File: src/rtl/image_tx_if.sv
// Pixel-source stream into image_tx: packed 16-bit lanes (12-bit pixel plus 4-bit marker nibble)
// with a valid/ready handshake.
interface image_tx_if #(
  parameter int LANES = 8
);
  logic                 s_valid;
  logic                 s_ready;
  logic [LANES*16-1:0]  s_data;

  modport master (output s_valid, output s_data, input s_ready);
  modport slave  (input s_valid, input s_data, output s_ready);
endinterface

File: src/rtl/image_tx.sv
// EDS link transmitter: frames 16-bit pixel beats into a continuous per-lane 12-bit word stream.
// Optional build macro EDS_TX_CLIP_EN keeps DATA pixels off the 12'hFFF / 12'h000 sync codes.
module image_tx #(
  parameter int lvds_pairs  = 8,
  parameter int LINE_BEATS  = 256,
  parameter int GAP_BEATS   = 4,
  parameter int TRAIN_BEATS = 1024
) (
  input  logic                     clk_txg,
  input  logic                     rst_tx,
  input  logic                     eds_power_en,
  input  logic                     tx_en,
  input  logic [11:0]              training_word,
  input  logic                     cmd_start_training,
  image_tx_if.slave                s_if,
  output logic [lvds_pairs*12-1:0] tx_data,
  output logic                     tx_lval,
  output logic                     training_busy,
  output logic                     marker_err,
  output logic                     underrun_err,
  output logic [15:0]              line_cnt
);

  typedef enum logic [2:0] {
    ST_OFF, ST_IDLE, ST_TRAIN, ST_SOL, ST_DATA, ST_EOL, ST_GAP
  } state_t;

  localparam int W = lvds_pairs * 12;

  state_t          r_state;
  logic [15:0]     r_cnt;
  logic            r_pwr_p0, r_pwr_p1;
  logic            r_en_p0, r_en_p1;
  logic            r_train_pend;
  logic            r_s_ready;
  logic [W-1:0]    r_tx_data;
  logic            r_tx_lval;
  logic            r_busy;
  logic            r_marker_err;
  logic            r_underrun_err;
  logic [15:0]     r_line_cnt;

  logic [W-1:0]    w_pix;
  logic            w_mark_bad;
  logic [W-1:0]    w_train;

  function automatic logic [11:0] f_clip(input logic [11:0] p);
`ifdef EDS_TX_CLIP_EN
    if (p == 12'hFFF)      return 12'hFFE;
    else if (p == 12'h000) return 12'h001;
    else                   return p;
`else
    return p;
`endif
  endfunction

  assign w_train = {lvds_pairs{training_word}};

  // Lane unpacking and marker check; lane 0 of beat 0 carries the line-start nibble.
  always_comb begin
    w_pix      = '0;
    w_mark_bad = 1'b0;
    for (int k = 0; k < lvds_pairs; k++) begin
      w_pix[12*k +: 12] = f_clip(s_if.s_data[16*k +: 12]);
      if (k == 0 && r_cnt == 16'd0)
        w_mark_bad = w_mark_bad | (s_if.s_data[16*k+12 +: 4] != 4'hF);
      else
        w_mark_bad = w_mark_bad | (s_if.s_data[16*k+12 +: 4] != 4'h0);
    end
  end

  always_ff @(posedge clk_txg or posedge rst_tx) begin
    if (rst_tx) begin
      r_state        <= ST_OFF;
      r_cnt          <= '0;
      r_pwr_p0       <= 1'b0;
      r_pwr_p1       <= 1'b0;
      r_en_p0        <= 1'b0;
      r_en_p1        <= 1'b0;
      r_train_pend   <= 1'b0;
      r_s_ready      <= 1'b0;
      r_tx_data      <= '0;
      r_tx_lval      <= 1'b0;
      r_busy         <= 1'b0;
      r_marker_err   <= 1'b0;
      r_underrun_err <= 1'b0;
      r_line_cnt     <= '0;
    end else begin
      r_pwr_p0 <= eds_power_en;
      r_pwr_p1 <= r_pwr_p0;
      r_en_p0  <= tx_en;
      r_en_p1  <= r_en_p0;

      if (!r_pwr_p1) begin
        // Power-off wins over everything; counters and sticky errors are held.
        r_state      <= ST_OFF;
        r_cnt        <= '0;
        r_tx_data    <= '0;
        r_tx_lval    <= 1'b0;
        r_s_ready    <= 1'b0;
        r_busy       <= 1'b0;
        r_train_pend <= 1'b0;
      end else begin
        r_tx_lval <= 1'b0;
        r_busy    <= 1'b0;
        case (r_state)
          ST_OFF: begin
            r_tx_data <= '0;
            r_cnt     <= '0;
            r_state   <= ST_IDLE;
          end
          ST_IDLE: begin
            r_tx_data <= w_train;
            r_cnt     <= '0;
            if (r_train_pend) begin
              r_train_pend <= 1'b0;
              r_state      <= ST_TRAIN;
            end else if (r_en_p1 && s_if.s_valid) begin
              r_state <= ST_SOL;
            end
          end
          ST_TRAIN: begin
            r_tx_data <= w_train;
            r_busy    <= 1'b1;
            if (r_cnt == 16'(TRAIN_BEATS - 1)) begin
              r_cnt   <= '0;
              r_state <= ST_IDLE;
            end else begin
              r_cnt <= r_cnt + 16'd1;
            end
          end
          ST_SOL: begin
            case (r_cnt)
              16'd0:   r_tx_data <= {lvds_pairs{12'hFFF}};
              16'd1:   r_tx_data <= {lvds_pairs{12'h000}};
              default: r_tx_data <= {lvds_pairs{12'hAB0}};
            endcase
            if (r_cnt == 16'd2) begin
              r_cnt     <= '0;
              r_s_ready <= 1'b1;
              r_state   <= ST_DATA;
            end else begin
              r_cnt <= r_cnt + 16'd1;
            end
          end
          ST_DATA: begin
            // Fixed-length line: a missing beat becomes a fill word rather than a stall.
            r_tx_lval <= 1'b1;
            if (s_if.s_valid && r_s_ready) begin
              r_tx_data <= w_pix;
              if (w_mark_bad) r_marker_err <= 1'b1;
            end else begin
              r_tx_data      <= {lvds_pairs{12'h001}};
              r_underrun_err <= 1'b1;
            end
            if (r_cnt == 16'(LINE_BEATS - 1)) begin
              r_cnt     <= '0;
              r_s_ready <= 1'b0;
              r_state   <= ST_EOL;
            end else begin
              r_cnt <= r_cnt + 16'd1;
            end
          end
          ST_EOL: begin
            case (r_cnt)
              16'd0:   r_tx_data <= {lvds_pairs{12'hFFF}};
              16'd1:   r_tx_data <= {lvds_pairs{12'h000}};
              default: r_tx_data <= {lvds_pairs{12'hB60}};
            endcase
            if (r_cnt == 16'd2) begin
              r_cnt      <= '0;
              r_line_cnt <= r_line_cnt + 16'd1;
              r_state    <= ST_GAP;
            end else begin
              r_cnt <= r_cnt + 16'd1;
            end
          end
          ST_GAP: begin
            r_tx_data <= w_train;
            if (r_cnt == 16'(GAP_BEATS - 1)) begin
              r_cnt   <= '0;
              r_state <= ST_IDLE;
            end else begin
              r_cnt <= r_cnt + 16'd1;
            end
          end
          default: begin
            r_tx_data <= '0;
            r_cnt     <= '0;
            r_s_ready <= 1'b0;
            r_state   <= ST_OFF;
          end
        endcase
        if (cmd_start_training) r_train_pend <= 1'b1;
      end
    end
  end

  assign s_if.s_ready  = r_s_ready;
  assign tx_data       = r_tx_data;
  assign tx_lval       = r_tx_lval;
  assign training_busy = r_busy;
  assign marker_err    = r_marker_err;
  assign underrun_err  = r_underrun_err;
  assign line_cnt      = r_line_cnt;

endmodule

File: src/flat_wrapper.sv
// flat-port wrapper written by rule: the top's interface ports become plain ports
module image_tx_flat 
#(
  parameter int lvds_pairs  = 8,
  parameter int LINE_BEATS  = 256,
  parameter int GAP_BEATS   = 4,
  parameter int TRAIN_BEATS = 1024
)
  (clk_txg, rst_tx, eds_power_en, tx_en, training_word, cmd_start_training, tx_data, tx_lval, training_busy, marker_err, underrun_err, line_cnt, s_if_s_valid, s_if_s_data, s_if_s_ready);
  image_tx_if #(.LANES((8))) s_if_i ();
  input  logic clk_txg;
  input  logic rst_tx;
  input  logic eds_power_en;
  input  logic tx_en;
  input  logic [11:0] training_word;
  input  logic cmd_start_training;
  output logic [lvds_pairs*12-1:0] tx_data;
  output logic tx_lval;
  output logic training_busy;
  output logic marker_err;
  output logic underrun_err;
  output logic [15:0] line_cnt;
  input wire logic [$bits(s_if_i.s_valid)-1:0] s_if_s_valid;
  input wire logic [$bits(s_if_i.s_data)-1:0] s_if_s_data;
  output wire logic [$bits(s_if_i.s_ready)-1:0] s_if_s_ready;
  assign s_if_i.s_valid = s_if_s_valid;
  assign s_if_i.s_data = s_if_s_data;
  assign s_if_s_ready = s_if_i.s_ready;
  image_tx #(.lvds_pairs(lvds_pairs), .LINE_BEATS(LINE_BEATS), .GAP_BEATS(GAP_BEATS), .TRAIN_BEATS(TRAIN_BEATS)) u_core (.clk_txg(clk_txg), .rst_tx(rst_tx), .eds_power_en(eds_power_en), .tx_en(tx_en), .training_word(training_word), .cmd_start_training(cmd_start_training), .s_if(s_if_i), .tx_data(tx_data), .tx_lval(tx_lval), .training_busy(training_busy), .marker_err(marker_err), .underrun_err(underrun_err), .line_cnt(line_cnt));
endmodule
File: config.mk
export PLATFORM = asap7
export DESIGN_NAME = image_tx_flat
export DESIGN_NICKNAME = d
export VERILOG_FILES = /design/src/rtl/image_tx_if.sv /design/src/rtl/image_tx.sv /design/src/flat_wrapper.sv
export SDC_FILE = /design/constraint.sdc
export NUM_CORES = 1
export LEC_CHECK = 0
export ABC_CLOCK_PERIOD_IN_PS = 500
export BUFFER_PORTS_ARGS = -buffer_cell BUFx2_ASAP7_75t_R
export CAP_MARGIN = 20
export CORE_UTILIZATION = 45
export CORNER = BC
export CTS_CLUSTER_SIZE = 10
export DETAILED_ROUTE_END_ITERATION = 10
export GPL_ROUTABILITY_DRIVEN = 1
export PLACE_DENSITY_LB_ADDON = 0.25
export SKIP_LAST_GASP = 1
export SYNTH_ARGS = -nofsm -noshare
export SYNTH_HDL_FRONTEND = slang
export SYNTH_SLANG_ARGS = --single-unit
export TNS_END_PERCENT = 5
File: constraint.sdc
# times in ps, capacitances in fF
create_clock -name clk_txg -period 500 [get_ports clk_txg]
set_input_delay 25 -clock clk_txg [delete_from_list [all_inputs] [get_ports clk_txg]]
set_output_delay 25 -clock clk_txg [all_outputs]
set_load 1 [all_outputs]
* Yosys cells after proc, flatten, opt, wreduce, memory -nomap -nowiden *
Index checks and enable logic that the tools add are counted.

word-level totals
  output and inout bits = 117
  flip-flop bits (word level) = 141
  logic and storage cells = 96
  bits of input ports = 146

operators by class
  reductions and logical operators = 20
  add/subtract/negate cells = 2
  eq/ne operators = 20
  bitwise operators = 8
  mux-type cells = 32

operator list
  kind                                                   number
  case mux 96 bit (2 select lines)                       2
  case mux 96 bit (4 select lines)                       1
  2-to-1 mux 96 bit                                      2
  2-to-1 mux 16 bit                                      5
  case mux 16 bit (4 select lines)                       1
  adder 16 x 1 -> 16 bit, second input constant          2
  equality test 16 x 2 -> 1 bit, second input constant   2
  nonzero test 4 bit                                     8
  2-to-1 mux 3 bit                                       8
  case mux 3 bit (7 select lines)                        1
  != test 3 bit, second input constant                   6
  equality test 16 x 1 -> 1 bit, second input constant   1
  equality test 16 x 10 -> 1 bit, second input constant  1
  equality test 16 x 8 -> 1 bit, second input constant   1
  logical NOT 16 bit                                     1
  2-to-1 mux 1 bit                                       11
  equality test 3 bit, second input constant             3
  AND reduction 3 bit                                    3
  != test 4 bit, second input constant                   2
  bitwise OR 1 bit                                       7
  equality test 3 x 2 -> 1 bit, second input constant    2
  AND reduction 6 bit                                    1
  OR reduction 5 bit                                     1
  AND reduction 4 bit                                    1
  other kinds (8)                                        9

* Depth between registers and ports, before layout *
Gate-level depths: netlist (run 1).

  word-level depth = 10
  depth in mapped cells = 8
  mapped depth without buffers = 6

* Worst setup path before layout (run 1) *
OpenSTA, ideal clock, no wires.

  path type = register to register
  start point = register u_core.r_cnt[0]
  end point = register u_core.r_cnt[15]
  path slack = 246.8 ps
  clock period less this slack = 253.2 ps
  arrival time = 238.7 ps
  required time = 485.5 ps
  library setup time = 14.5 ps
  cell stages (with the launch flop) = 8
  cell sequence = DFFASRHQNx1 BUFx6f OR4x2 OR5x2 OR3x2 OR3x1 XOR2x2 AND2x4

on the way
  cells in the longest elaborated chain, start to end = 4

ends and longest elaborated chain
  element                                         RTL line         RTL
  start: declaration                              image_tx.sv:31   logic [15:0] r_cnt;
  start signal: assignment                        image_tx.sv:129  r_cnt <= r_cnt + 16'd1;
  start signal: assignment                        image_tx.sv:143  r_cnt <= r_cnt + 16'd1;
  start signal: assignment                        image_tx.sv:161  r_cnt <= r_cnt + 16'd1;
  adder 16 x 1 -> 16 bit (tied with other cells)  n/a
  2-to-1 mux 16 bit (on tied branches)            n/a
  case mux 16 bit (4 select lines) *              image_tx.sv:106  case (r_state)
  2-to-1 mux 16 bit *                             image_tx.sv:94   if (!r_pwr_p1) begin

Every way passes the cells marked *; elsewhere a longest branch is shown, timed or not.
A chain may end at the register's enable or synchronous reset.

* Worst setup path in the final report (run 1) *
  start point = register u_core.r_state[0]
  end point = register u_core.r_tx_data[35] (netlist: u_core.tx_data[35])

on the way
  cells in the longest elaborated chain, start to end = 4

ends and longest elaborated chain
  element                                               RTL line         RTL
  start: declaration                                    image_tx.sv:30   state_t r_state;
  start signal: assignment                              image_tx.sv:74   r_state <= ST_OFF;
  start signal: assignment                              image_tx.sv:96   r_state <= ST_OFF;
  start signal: assignment                              image_tx.sv:110  r_state <= ST_IDLE;
  equality test 3 x 1 -> 1 bit (tied with other cells)  image_tx.sv:106
  OR reduction 3 bit (no source line)                   n/a
  case mux 96 bit (4 select lines) *                    image_tx.sv:106
  2-to-1 mux 96 bit *                                   image_tx.sv:94
  end signal: assignment                                image_tx.sv:113  r_tx_data <= w_train;
  end signal: assignment                                image_tx.sv:123  r_tx_data <= w_train;
  end signal: assignment                                image_tx.sv:134  16'd0: r_tx_data <= {lvds_pairs{12'hFFF}};
  end: declaration                                      image_tx.sv:36   logic [W-1:0] r_tx_data;

Marked as above.

==> results of run 1 <==
[cell type report]
type	count	area, µm²
timing repair buffer	492	36.2
clock inverter	11	1.21
multi-input combinational	379	39.1
tap	110	3.21
inverter	129	5.67
clock buffer	21	4.02
sequential	141	53.5
fill	1089	72.4
tie	141	6.17
[repair_timing]
| item | CTS | global route |
|---|---|---|
| endpoints found under the hold margin | 99 | 23 |
| gates resized for setup | 0 | 0 |
| setup buffers | 0 | 0 |
| hold buffers | 207 | 19 |
[per-layer routing]
metal | vias to the layer above | wire (µm)
M1 | 3246 | -
M2 | 4470 | 863
M3 | 632 | 1370
M4 | 157 | 347
M5 | 0 | 139
M6 | 0 | 0
M7 | - | 0
[critical path, delay by kind of cell (launching register included)]
kind	cells	cell delay [ps]
compound gates	1	9
buf+inv	3	80
flops	1	77
simple gates	3	95
[how the worst min path moves through the flow]
stage                                           end  slack, ps  cells past startpoint
finish              u_core.line_cnt[14]$_DFFE_PP0P_        -11                      4
detailed placement        u_core.r_pwr_p0$_DFF_PP0_         26                      1
CTS                    u_core.tx_data[14]$_DFF_PP0_        0.2                      5
floorplan                  u_core.r_en_p0$_DFF_PP0_         15                      0
global placement           u_core.r_en_p0$_DFF_PP0_         26                      1
global route           u_core.tx_data[33]$_DFF_PP0_       -0.3                      5
[per-stage QoR]
stage	area, µm²	total power (W)	std cells
finish	149	0.00151	1424
global route	149	0.00155	1424
CTS	148	0.00150	1405
detailed placement	127	0.00105	1166
global placement	127	0.00104	1166
floorplan	107	0.000850	823
[cell usage in the layout, fill, tap and decap left out, types with 14 or more instances in the layout]
master / count
AND2x2: 19
NAND2x1: 115
NOR2x1: 14
AOI21x1: 93
AND3x1: 26
INVx1: 128
TIEHIx1: 141
DFFASRHQNx1: 141
OAI21x1: 17
BUFx10: 16
BUFx2: 489
[flip-flops by register name (all words and copies together) (netlist names)]
register	flops
u_core.s_if.s_ready	1
u_core.r_pwr_p0	1
u_core.r_cnt	16
u_core.tx_lval	1
u_core.marker_err	1
u_core.r_en_p0	1
u_core.r_train_pend	1
u_core.training_busy	1
u_core.r_state	3
u_core.underrun_err	1
u_core.line_cnt	16
u_core.tx_data	96
u_core.r_en_p1	1
u_core.r_pwr_p1	1
[cell families (layout without fill, tap and decap cells)]
group	Yosys count	count (layout)
xor+xnor	17	17
buf+inv	162	653
flops	141	141
simple gates	229	229
compound gates	133	133
other cells	1	141
[power groups by stage]
stage               registers, W  logic, W  clock network, W
CTS                     0.000496  0.000579          0.000425
floorplan               0.000490  0.000359                 0
global route            0.000501  0.000614          0.000439
finish                  0.000497  0.000591          0.000423
detailed placement      0.000504  0.000543                 0
global placement        0.000501  0.000542                 0
==> results.sh, run 1 <==
export IMPL_grt_util_m4_pct=4.67
export IMPL_yosysSeqAreaShare_pct=53.1
export IMPL_synth_seq_cells=141
export IMPL_path_cells="INVx1 > OR3x1 > NOR2x2 > BUFx6f > NAND2x1 > BUFx2 > AOI21x1"
export IMPL_p_comb_share_pct=39.1
export IMPL_synth_area_leaders="DFFASRHQNx1, AOI21x1, NAND2x1"
export IMPL_final_max_slew_violation_count=173
export IMPL_io_buffer_count=262
export IMPL_rsz0062_at_grt="false"
export IMPL_internal_power_w=0.000950
export IMPL_synth_comb_area_leader="simple AND/OR/NAND/NOR gates"
export IMPL_grt_max_degree=142
export IMPL_finalSetupViolations=0
export IMPL_fin_crit_ps=318
export IMPL_skew_ps=4.32
export IMPL_synth_most_common_cell="DFFASRHQNx1"
export IMPL_grt_pass1_wl_mm=4.13
export IMPL_crit_end="u_core.tx_data[35]$_DFF_PP0_"
export IMPL_grtUsagem2_pct=24.1
export IMPL_grt_pass1_vias=8271
export IMPL_drc=0
export IMPL_yosys_warnings=1
export IMPL_worst_slew_pin_slew_ps=495
export IMPL_synth_top_area_cell="DFFASRHQNx1"
export IMPL_post_route_period_util_pct=63.7
export IMPL_cp_required_ps=543
export IMPL_ios=263
export IMPL_drt_first_pass_iters=4
export IMPL_vias=8505
export IMPL_max_freq_mhz=3140
export IMPL_hold_path_class="in -> async"
export IMPL_dieArea_um2=288
export IMPL_cp_end_kind="flip-flop"
export IMPL_syn_inst=683
export IMPL_synth_simple_area_share_pct=20.9
export IMPL_p_sw_w=0.000561
export IMPL_synth_top_cell_area_share_pct=53.1
export IMPL_row_count=55
export IMPL_ys_dominant_reg_cell="DFFASRHQNx1"
export IMPL_overflow=0
export IMPL_seq_power_share_pct=32.9
export IMPL_start_kind="flip-flop"
export IMPL_p_clk_share_pct=28.0
export IMPL_gp_congestion=0.577
export IMPL_r2r_slack_ps=182
export IMPL_hold_ws_ps=-10.7
export IMPL_r2r_end="u_core.tx_data[35]$_DFF_PP0_"
export IMPL_r2r_cells=7
export IMPL_drive_gt1_share_pct=44.3
export IMPL_setup_ws_ps=182
export IMPL_area_growth_pct=47.9
export IMPL_async_flop_share_pct=100
export IMPL_busiest_layer="M2"
export IMPL_clock_root_buffer="BUFx4"
export IMPL_numCtsBuffers=17
export IMPL_nNetsFinal=1447
export IMPL_clock_sinks=141
export IMPL_worst_path_max_fanout=38
export IMPL_clk_path_buf_depth=2
export IMPL_synth_compound_area_share_pct=15.1
export IMPL_cpPeakStageDelay_ps=77
export IMPL_arrival_ps=362
export IMPL_status="finished with violations"
export IMPL_grt_util_m3_pct=23.5
export IMPL_hpwl_mm=1.77
export IMPL_final_util_pct=67.3
export IMPL_critPathSlowestCell="DFFASRHQNx1"
export IMPL_synth_xor_area_share_pct=2.72
export IMPL_r2r_start="u_core.r_state[0]$_DFFE_PP0P_"
export IMPL_crit_start="u_core.r_state[0]$_DFFE_PP0P_"
export IMPL_path_class="reg -> reg"
export IMPL_initial_utilization_pct=45.5
export IMPL_max_slew_margin_pct=-54.8
export IMPL_yosys_top_cells_count="DFFASRHQNx1, INVx1, NAND2x1, AOI21x1, BUFx2"
export IMPL_drt_iter0_drc=189
export IMPL_clkTransAtPathRegs_ps=13
export IMPL_postSynthAreaPerCell_um2=0.147
export IMPL_synth_fa_ha_area_share_pct=0
export IMPL_viasPerCell=5.97
export IMPL_dp_slack_ps=209
export IMPL_irDropWorstVdd_uv=3000
export IMPL_yosysUniqueCellTypes=33
export IMPL_power_density_nw_per_um2=10100
export IMPL_clk_latency_ps=62
export IMPL_violations="hold timing, slew limit"
export IMPL_ant_nets=0
export IMPL_h_tree_depth=4
export IMPL_cts_tree="done"
export IMPL_p_leak_nw=72.9
export IMPL_core_um2=221
export IMPL_antenna_cells=0
export IMPL_wirelength_mm=2.72
export IMPL_hold_viol=6
export IMPL_switching_share_pct=37.1
export IMPL_fin_tns_setup_ps=0
export IMPL_dieWidth_um=17.0
export IMPL_grt_usage_pct=11.4
export IMPL_syn_area_um2=101
export IMPL_cap_violations=0
export IMPL_die_height_um=17.0
export IMPL_routedWlPerCell_um=1.91
No activity file was read; power rests on OpenSTA's default activity.
==> inputs of run 2 (changes only) <==
--- a/config.mk
+++ b/config.mk
@@ -5,7 +5,7 @@
 export SDC_FILE = /design/constraint.sdc
 export NUM_CORES = 1
 export LEC_CHECK = 0
-export ABC_CLOCK_PERIOD_IN_PS = 500
+export ABC_CLOCK_PERIOD_IN_PS = 310
 export BUFFER_PORTS_ARGS = -buffer_cell BUFx2_ASAP7_75t_R
 export CAP_MARGIN = 20
 export CORE_UTILIZATION = 45
==> constraint.sdc (replaced) <==
# times in ps, capacitances in fF
create_clock -name clk_txg -period 310 [get_ports clk_txg]
set_input_delay 15.5 -clock clk_txg [delete_from_list [all_inputs] [get_ports clk_txg]]
set_output_delay 15.5 -clock clk_txg [all_outputs]
set_load 1 [all_outputs]
==> run 2 against run 1 <==
Compared with the run above: the flow now finishes without violations; cell count rose by 9.0%; largest power group unchanged; flip-flop and latch count stayed put; hold slack better by 11 ps.
==> results.sh, run 2 (synthesis gave the netlist of run 1 again) <==
export IMPL_hold_path_depth=4
export IMPL_grt_usage_pct=12.0
export IMPL_vias=9303
export IMPL_placedCellCount=1175
export IMPL_routedWlPerCell_um=1.91
export IMPL_postCtsResizedCells=0
export IMPL_initial_utilization_pct=45.5
export IMPL_clkTransAtPathRegs_ps=13
export IMPL_fillers=1054
export IMPL_io_buffer_count=262
export IMPL_fin_crit_ps=285
export IMPL_worst_slew_pin_slew_ps=233
export IMPL_m3_length_mm=1.54
export IMPL_nNetsFinal=1575
export IMPL_core_um2=221
export IMPL_rsz0062_at_grt="false"
export IMPL_drive_gt1_share_pct=49.2
export IMPL_fin_tns_setup_ps=0
export IMPL_h_tree_depth=4
export IMPL_antenna_cells=0
export IMPL_hold_viol=0
export IMPL_total_power_w=0.00251
export IMPL_clk_path_buf_depth=2
export IMPL_hold_buffers=244
export IMPL_overflow=0
export IMPL_p_leak_nw=84.3
export IMPL_status="finished clean"
export IMPL_r2r_cells=4
export IMPL_power_density_nw_per_um2=15900
export IMPL_post_route_period_util_pct=91.9
export IMPL_row_count=55
export IMPL_most_common_layout_cells="BUFx2, DFFASRHQNx1, TIEHIx1"
export IMPL_final_max_slew_violation_count=0
export IMPL_hold_ws_ps=0.566
export IMPL_finalSetupViolations=0
export IMPL_min_from="training_word[3]"
export IMPL_viasPerCell=5.99
export IMPL_numCtsBuffers=17
export IMPL_wl_m2_um=897
export IMPL_cp_required_ps=359
export IMPL_ant_nets=0
export IMPL_min_to="u_core.tx_data[27]$_DFF_PP0_"
export IMPL_worst_path_max_fanout=62
export IMPL_dieArea_um2=288
export IMPL_placed_cell_area_um2=128
export IMPL_cts_tree="done"
export IMPL_grt_pass1_wl_mm=4.29
export IMPL_drt_iter0_drc=189
export IMPL_final_common_cell="BUFx2"
export IMPL_area_growth_pct=57.4
export IMPL_dieWidth_um=17.0
export IMPL_wirelength_mm=2.97
export IMPL_drt_first_pass_iters=4
export IMPL_r2r_start="u_core.r_pwr_p1$_DFF_PP0_"
export IMPL_die_height_um=17.0
export IMPL_ios=263
export IMPL_path_class="reg -> reg"
export IMPL_skew_ps=4.08
export IMPL_finalInstanceArea_um2=159
export IMPL_arrival_ps=334
export IMPL_largest_register_ffs=96
export IMPL_gp_congestion=0.586
export IMPL_r2r_end="u_core.tx_data[66]$_DFF_PP0_"
export IMPL_clk_latency_ps=63
export IMPL_max_slew_margin_pct=27.1
export IMPL_irDropWorstVdd_uv=5520
export IMPL_cap_violations=0
export IMPL_hold_path_class="in -> reg"
export IMPL_postCtsSetupRepairBufs=0
export IMPL_max_freq_mhz=3510
export IMPL_cp_end_kind="flip-flop"
export IMPL_clock_root_buffer="BUFx4"
export IMPL_wl_m4_um=388
export IMPL_stdcell_count=1552
export IMPL_grt_max_degree=63
export IMPL_drc=0
export IMPL_hpwl_mm=1.86
export IMPL_grt_pass1_vias=8597
export IMPL_start_kind="flip-flop"
export IMPL_r2r_slack_ps=25
export IMPL_clock_sinks=141
[run 2: cell count changes in the layout (fill, tap and decap cells not counted)]
cell	delta
BUFx12	-1
BUFx2	+119
BUFx3	+7
BUFx6f	+2
BUFx8	-2
CKINVDCx6p67	+1
INVx4	-1
INVx5	+3
[run 2: worst max-delay path: stages (launching register included)]
cell         delay [ps]
DFFASRHQNx1          48
BUFx6f               25
BUFx3                82
AOI21x1              24
BUFx2                18
[run 2: how the worst max path moves through the flow]
stage | from | endpoint | slack (ps) | depth (start not counted)
after global routing | u_core.r_cnt[8]$_DFF_PP0_ | u_core.tx_data[94]$_DFF_PP0_ | 19 | 7
after global placement | u_core.r_cnt[1]$_DFF_PP0_ | u_core.r_cnt[15]$_DFF_PP0_ | 54 | 6
final | u_core.r_pwr_p1$_DFF_PP0_ | u_core.tx_data[66]$_DFF_PP0_ | 25 | 4
after floorplan | rst_tx | u_core.line_cnt[0]$_DFFE_PP0P_ | 31 | 1
after detailed placement | u_core.r_cnt[8]$_DFF_PP0_ | u_core.tx_data[58]$_DFF_PP0_ | 50 | 6
after CTS | u_core.r_cnt[8]$_DFF_PP0_ | u_core.tx_data[34]$_DFF_PP0_ | 32 | 7
[run 2: where the power goes]
part | internal, W | total [W] | leakage, nW | switching, W
combinational | 0.000490 | 0.00107 | 65.4 | 0.000580
sequential | 0.000729 | 0.000786 | 14.6 | 0.0000568
clock | 0.000341 | 0.000659 | 4.31 | 0.000318
total | 0.00156 | 0.00251 | 84.3 | 0.000955
[run 2: layout make-up]
| class | instances | area (µm²) | share of cell area (%) |
|---|---|---|---|
| Timing Repair Buffer | 620 | 45.7 | 28.9 |
| Clock buffer | 18 | 3.44 | 2.17 |
| Sequential cell | 141 | 53.5 | 33.7 |
| Inverter | 129 | 5.67 | 3.58 |
| Tap cell | 110 | 3.21 | 2.02 |
| Multi-Input combinational cell | 379 | 39.1 | 24.6 |
| Clock inverter | 14 | 1.78 | 1.12 |
| Tie cell | 141 | 6.17 | 3.89 |
[run 2: layer usage]
layer | track usage, % | part of all wire (%)
M6 | 0 | 0
M4 | 5.53 | 13
M7 | 0 | 0
M5 | 4.05 | 4.7
M3 | 24.8 | 52
M2 | 24.4 | 30
[run 2: stage by stage]
step | setup slack, ps | utilization (%)
floorplan | 31.1 | -
global placement | 54.0 | 57.9
detailed placement | 49.8 | 57.9
CTS | 31.6 | 68.3
global route | 18.7 | 71.6
finish | 25.0 | 71.6
==> inputs of run 3 (changes only) <==
--- a/config.mk
+++ b/config.mk
@@ -8,8 +8,10 @@
 export ABC_CLOCK_PERIOD_IN_PS = 310
 export BUFFER_PORTS_ARGS = -buffer_cell BUFx2_ASAP7_75t_R
 export CAP_MARGIN = 20
+export CORE_ASPECT_RATIO = 1.4
 export CORE_UTILIZATION = 45
 export CORNER = BC
+export CTS_BUF_LIST = BUFx8_ASAP7_75t_R
 export CTS_CLUSTER_SIZE = 10
 export DETAILED_ROUTE_END_ITERATION = 10
 export GPL_ROUTABILITY_DRIVEN = 1
==> run 3 against run 2 <==
Compared with the run above: critical path type unchanged; register-to-register slack improved by 19 ps; largest cell class unchanged; wire length fell by 9.1%; sequential share of layout area rose by 2.6 points; maximum frequency rose by 7.1%; via count fell by 8.3%; setup slack improved by 19 ps; sequential power fell by 0.5%; critical endpoint is now u_core.r_cnt[15]$_DFF_PP0_; combinational power fell by 11%; clock skew rose by 2.3 ps; flip-flop and latch count did not move.
==> results.sh, run 3 (synthesis gave the netlist of run 1 again) <==
export IMPL_status="finished clean"
export IMPL_p_leak_nw=70.5
export IMPL_gp_congestion=0.573
export IMPL_grt_max_degree=59
export IMPL_initial_utilization_pct=45.6
export IMPL_arrival_ps=299
export IMPL_viasPerCell=6.00
export IMPL_dieArea_um2=288
export IMPL_multi_input_area_um2=39.1
export IMPL_core_um2=221
export IMPL_most_common_layout_cells="BUFx2, DFFASRHQNx1, TIEHIx1"
export IMPL_postCtsSetupRepairBufs=0
export IMPL_start_kind="flip-flop"
export IMPL_routedWlPerCell_um=1.90
export IMPL_cap_violations=0
export IMPL_nNetsFinal=1425
export IMPL_max_slew_margin_pct=52.1
export IMPL_drc=0
export IMPL_post_route_period_util_pct=85.8
export IMPL_max_freq_mhz=3760
export IMPL_m3_length_mm=1.41
export IMPL_finalSetupViolations=0
export IMPL_skew_ps=6.36
export IMPL_hpwl_mm=1.97
export IMPL_ant_nets=0
export IMPL_clkTransAtPathRegs_ps=13
export IMPL_final_common_cell="BUFx2"
export IMPL_clock_root_buffer="BUFx8"
export IMPL_hold_viol=0
export IMPL_seq_area_um2=53.5
export IMPL_cp_end_kind="flip-flop"
export IMPL_cts_tree="done"
export IMPL_top_layer="M5"
export IMPL_wl_m2_um=792
export IMPL_dieWidth_um=14.6
export IMPL_clk_latency_ps=51
export IMPL_grt_pass1_wl_mm=4.16
export IMPL_grt_pass1_vias=8324
export IMPL_grt_usage_pct=11.5
export IMPL_cp_required_ps=343
export IMPL_final_util_pct=66.6
export IMPL_hold_path_class="in -> reg"
export IMPL_finalInstanceArea_um2=147
export IMPL_drt_iter0_drc=193
export IMPL_area_growth_pct=46.0
export IMPL_postCtsResizedCells=0
export IMPL_fin_tns_setup_ps=0
export IMPL_overflow=0
export IMPL_final_max_slew_violation_count=0
export IMPL_largest_register_ffs=96
export IMPL_drive_gt1_share_pct=43.2
export IMPL_die_height_um=19.7
export IMPL_fin_crit_ps=266
export IMPL_ios=263
export IMPL_h_tree_depth=4
export IMPL_worst_path_max_fanout=7
export IMPL_fillers=1141
export IMPL_drt_first_pass_iters=4
export IMPL_io_buffer_count=262
export IMPL_vias=8534
export IMPL_row_count=65
export IMPL_clock_sinks=141
export IMPL_placed_cell_area_um2=129
export IMPL_rsz0062_at_grt="false"
export IMPL_clk_path_buf_depth=2
export IMPL_numCtsBuffers=17
export IMPL_irDropWorstVdd_uv=4570
export IMPL_worst_slew_pin_slew_ps=153
export IMPL_wl_m4_um=321
export IMPL_antenna_cells=0
export IMPL_path_class="reg -> reg"
export IMPL_power_density_nw_per_um2=15600
export IMPL_wirelength_mm=2.70
==> run 3: final timing paths <==
path / from / to / slack, ps / cells after the start
min reg2reg: u_core.r_en_p0$_DFF_PP0_ / u_core.r_en_p1$_DFF_PP0_ / 30 / 1
min: s_if_s_data[89] / u_core.tx_data[69]$_DFF_PP0_ / 4 / 5
min in group asynchronous: rst_tx / u_core.tx_data[71]$_DFF_PP0_ / 9 / 3
max in group asynchronous: rst_tx / u_core.tx_data[46]$_DFF_PP0_ / 205 / 4
max: u_core.r_cnt[1]$_DFF_PP0_ / u_core.r_cnt[15]$_DFF_PP0_ / 44 / 6
max reg2reg: u_core.r_cnt[1]$_DFF_PP0_ / u_core.r_cnt[15]$_DFF_PP0_ / 44 / 6
==> run 3: where the power goes <==
| part | internal (W) | switching (W) | leakage [nW] |
|---|---|---|---|
| logic | 0.000411 | 0.000541 | 52.4 |
| registers | 0.000729 | 0.0000525 | 14.6 |
| clock network | 0.000294 | 0.000267 | 3.48 |
==> run 3: final cells by class <==
class | count | area share (%)
clock buffer | 19 | 2.26
clock inverter | 13 | 0.615
inverter | 129 | 3.86
multi-input combinational | 379 | 26.6
sequential | 141 | 36.4
tap | 130 | 2.58
tie | 141 | 4.20
timing repair buffer | 470 | 23.6
==> run 3: stage by stage <==
step | hold slack (ps) | power (W) | cells | worst slack [ps]
final | 4.39 | 0.00229 | 1422 | 43.9
after global routing | 2.54 | 0.00237 | 1422 | 38.9
after CTS | 0.0889 | 0.00230 | 1420 | 47.5
after detailed placement | 16.7 | 0.00169 | 1195 | 52.1
after global placement | 16.6 | 0.00168 | 1195 | 55.0
after floorplan | 5.53 | 0.00137 | 823 | 31.1
==> run 3: repair_timing <==
action	4_1_cts	5_1_grt
setup endpoints to repair	0	0
hold buffers	193	2
hold endpoints to repair	135	2
==> run 3: critical path: stages, from the launching register on <==
cell	delay (ps)
DFFASRHQNx1	56
OR4x2	47
OR5x2	48
OR3x2	32
OR3x1	26
XOR2x2	26
AND2x4	13
==> run 3: metal layers <==
metal / up-vias / track usage [%]
M1: 3202 / -
M2: 4561 / 22.8
M4: 166 / 3.98
M5: 0 / 4.46
M3: 605 / 25.0
M7: - / 0
M6: 0 / 0
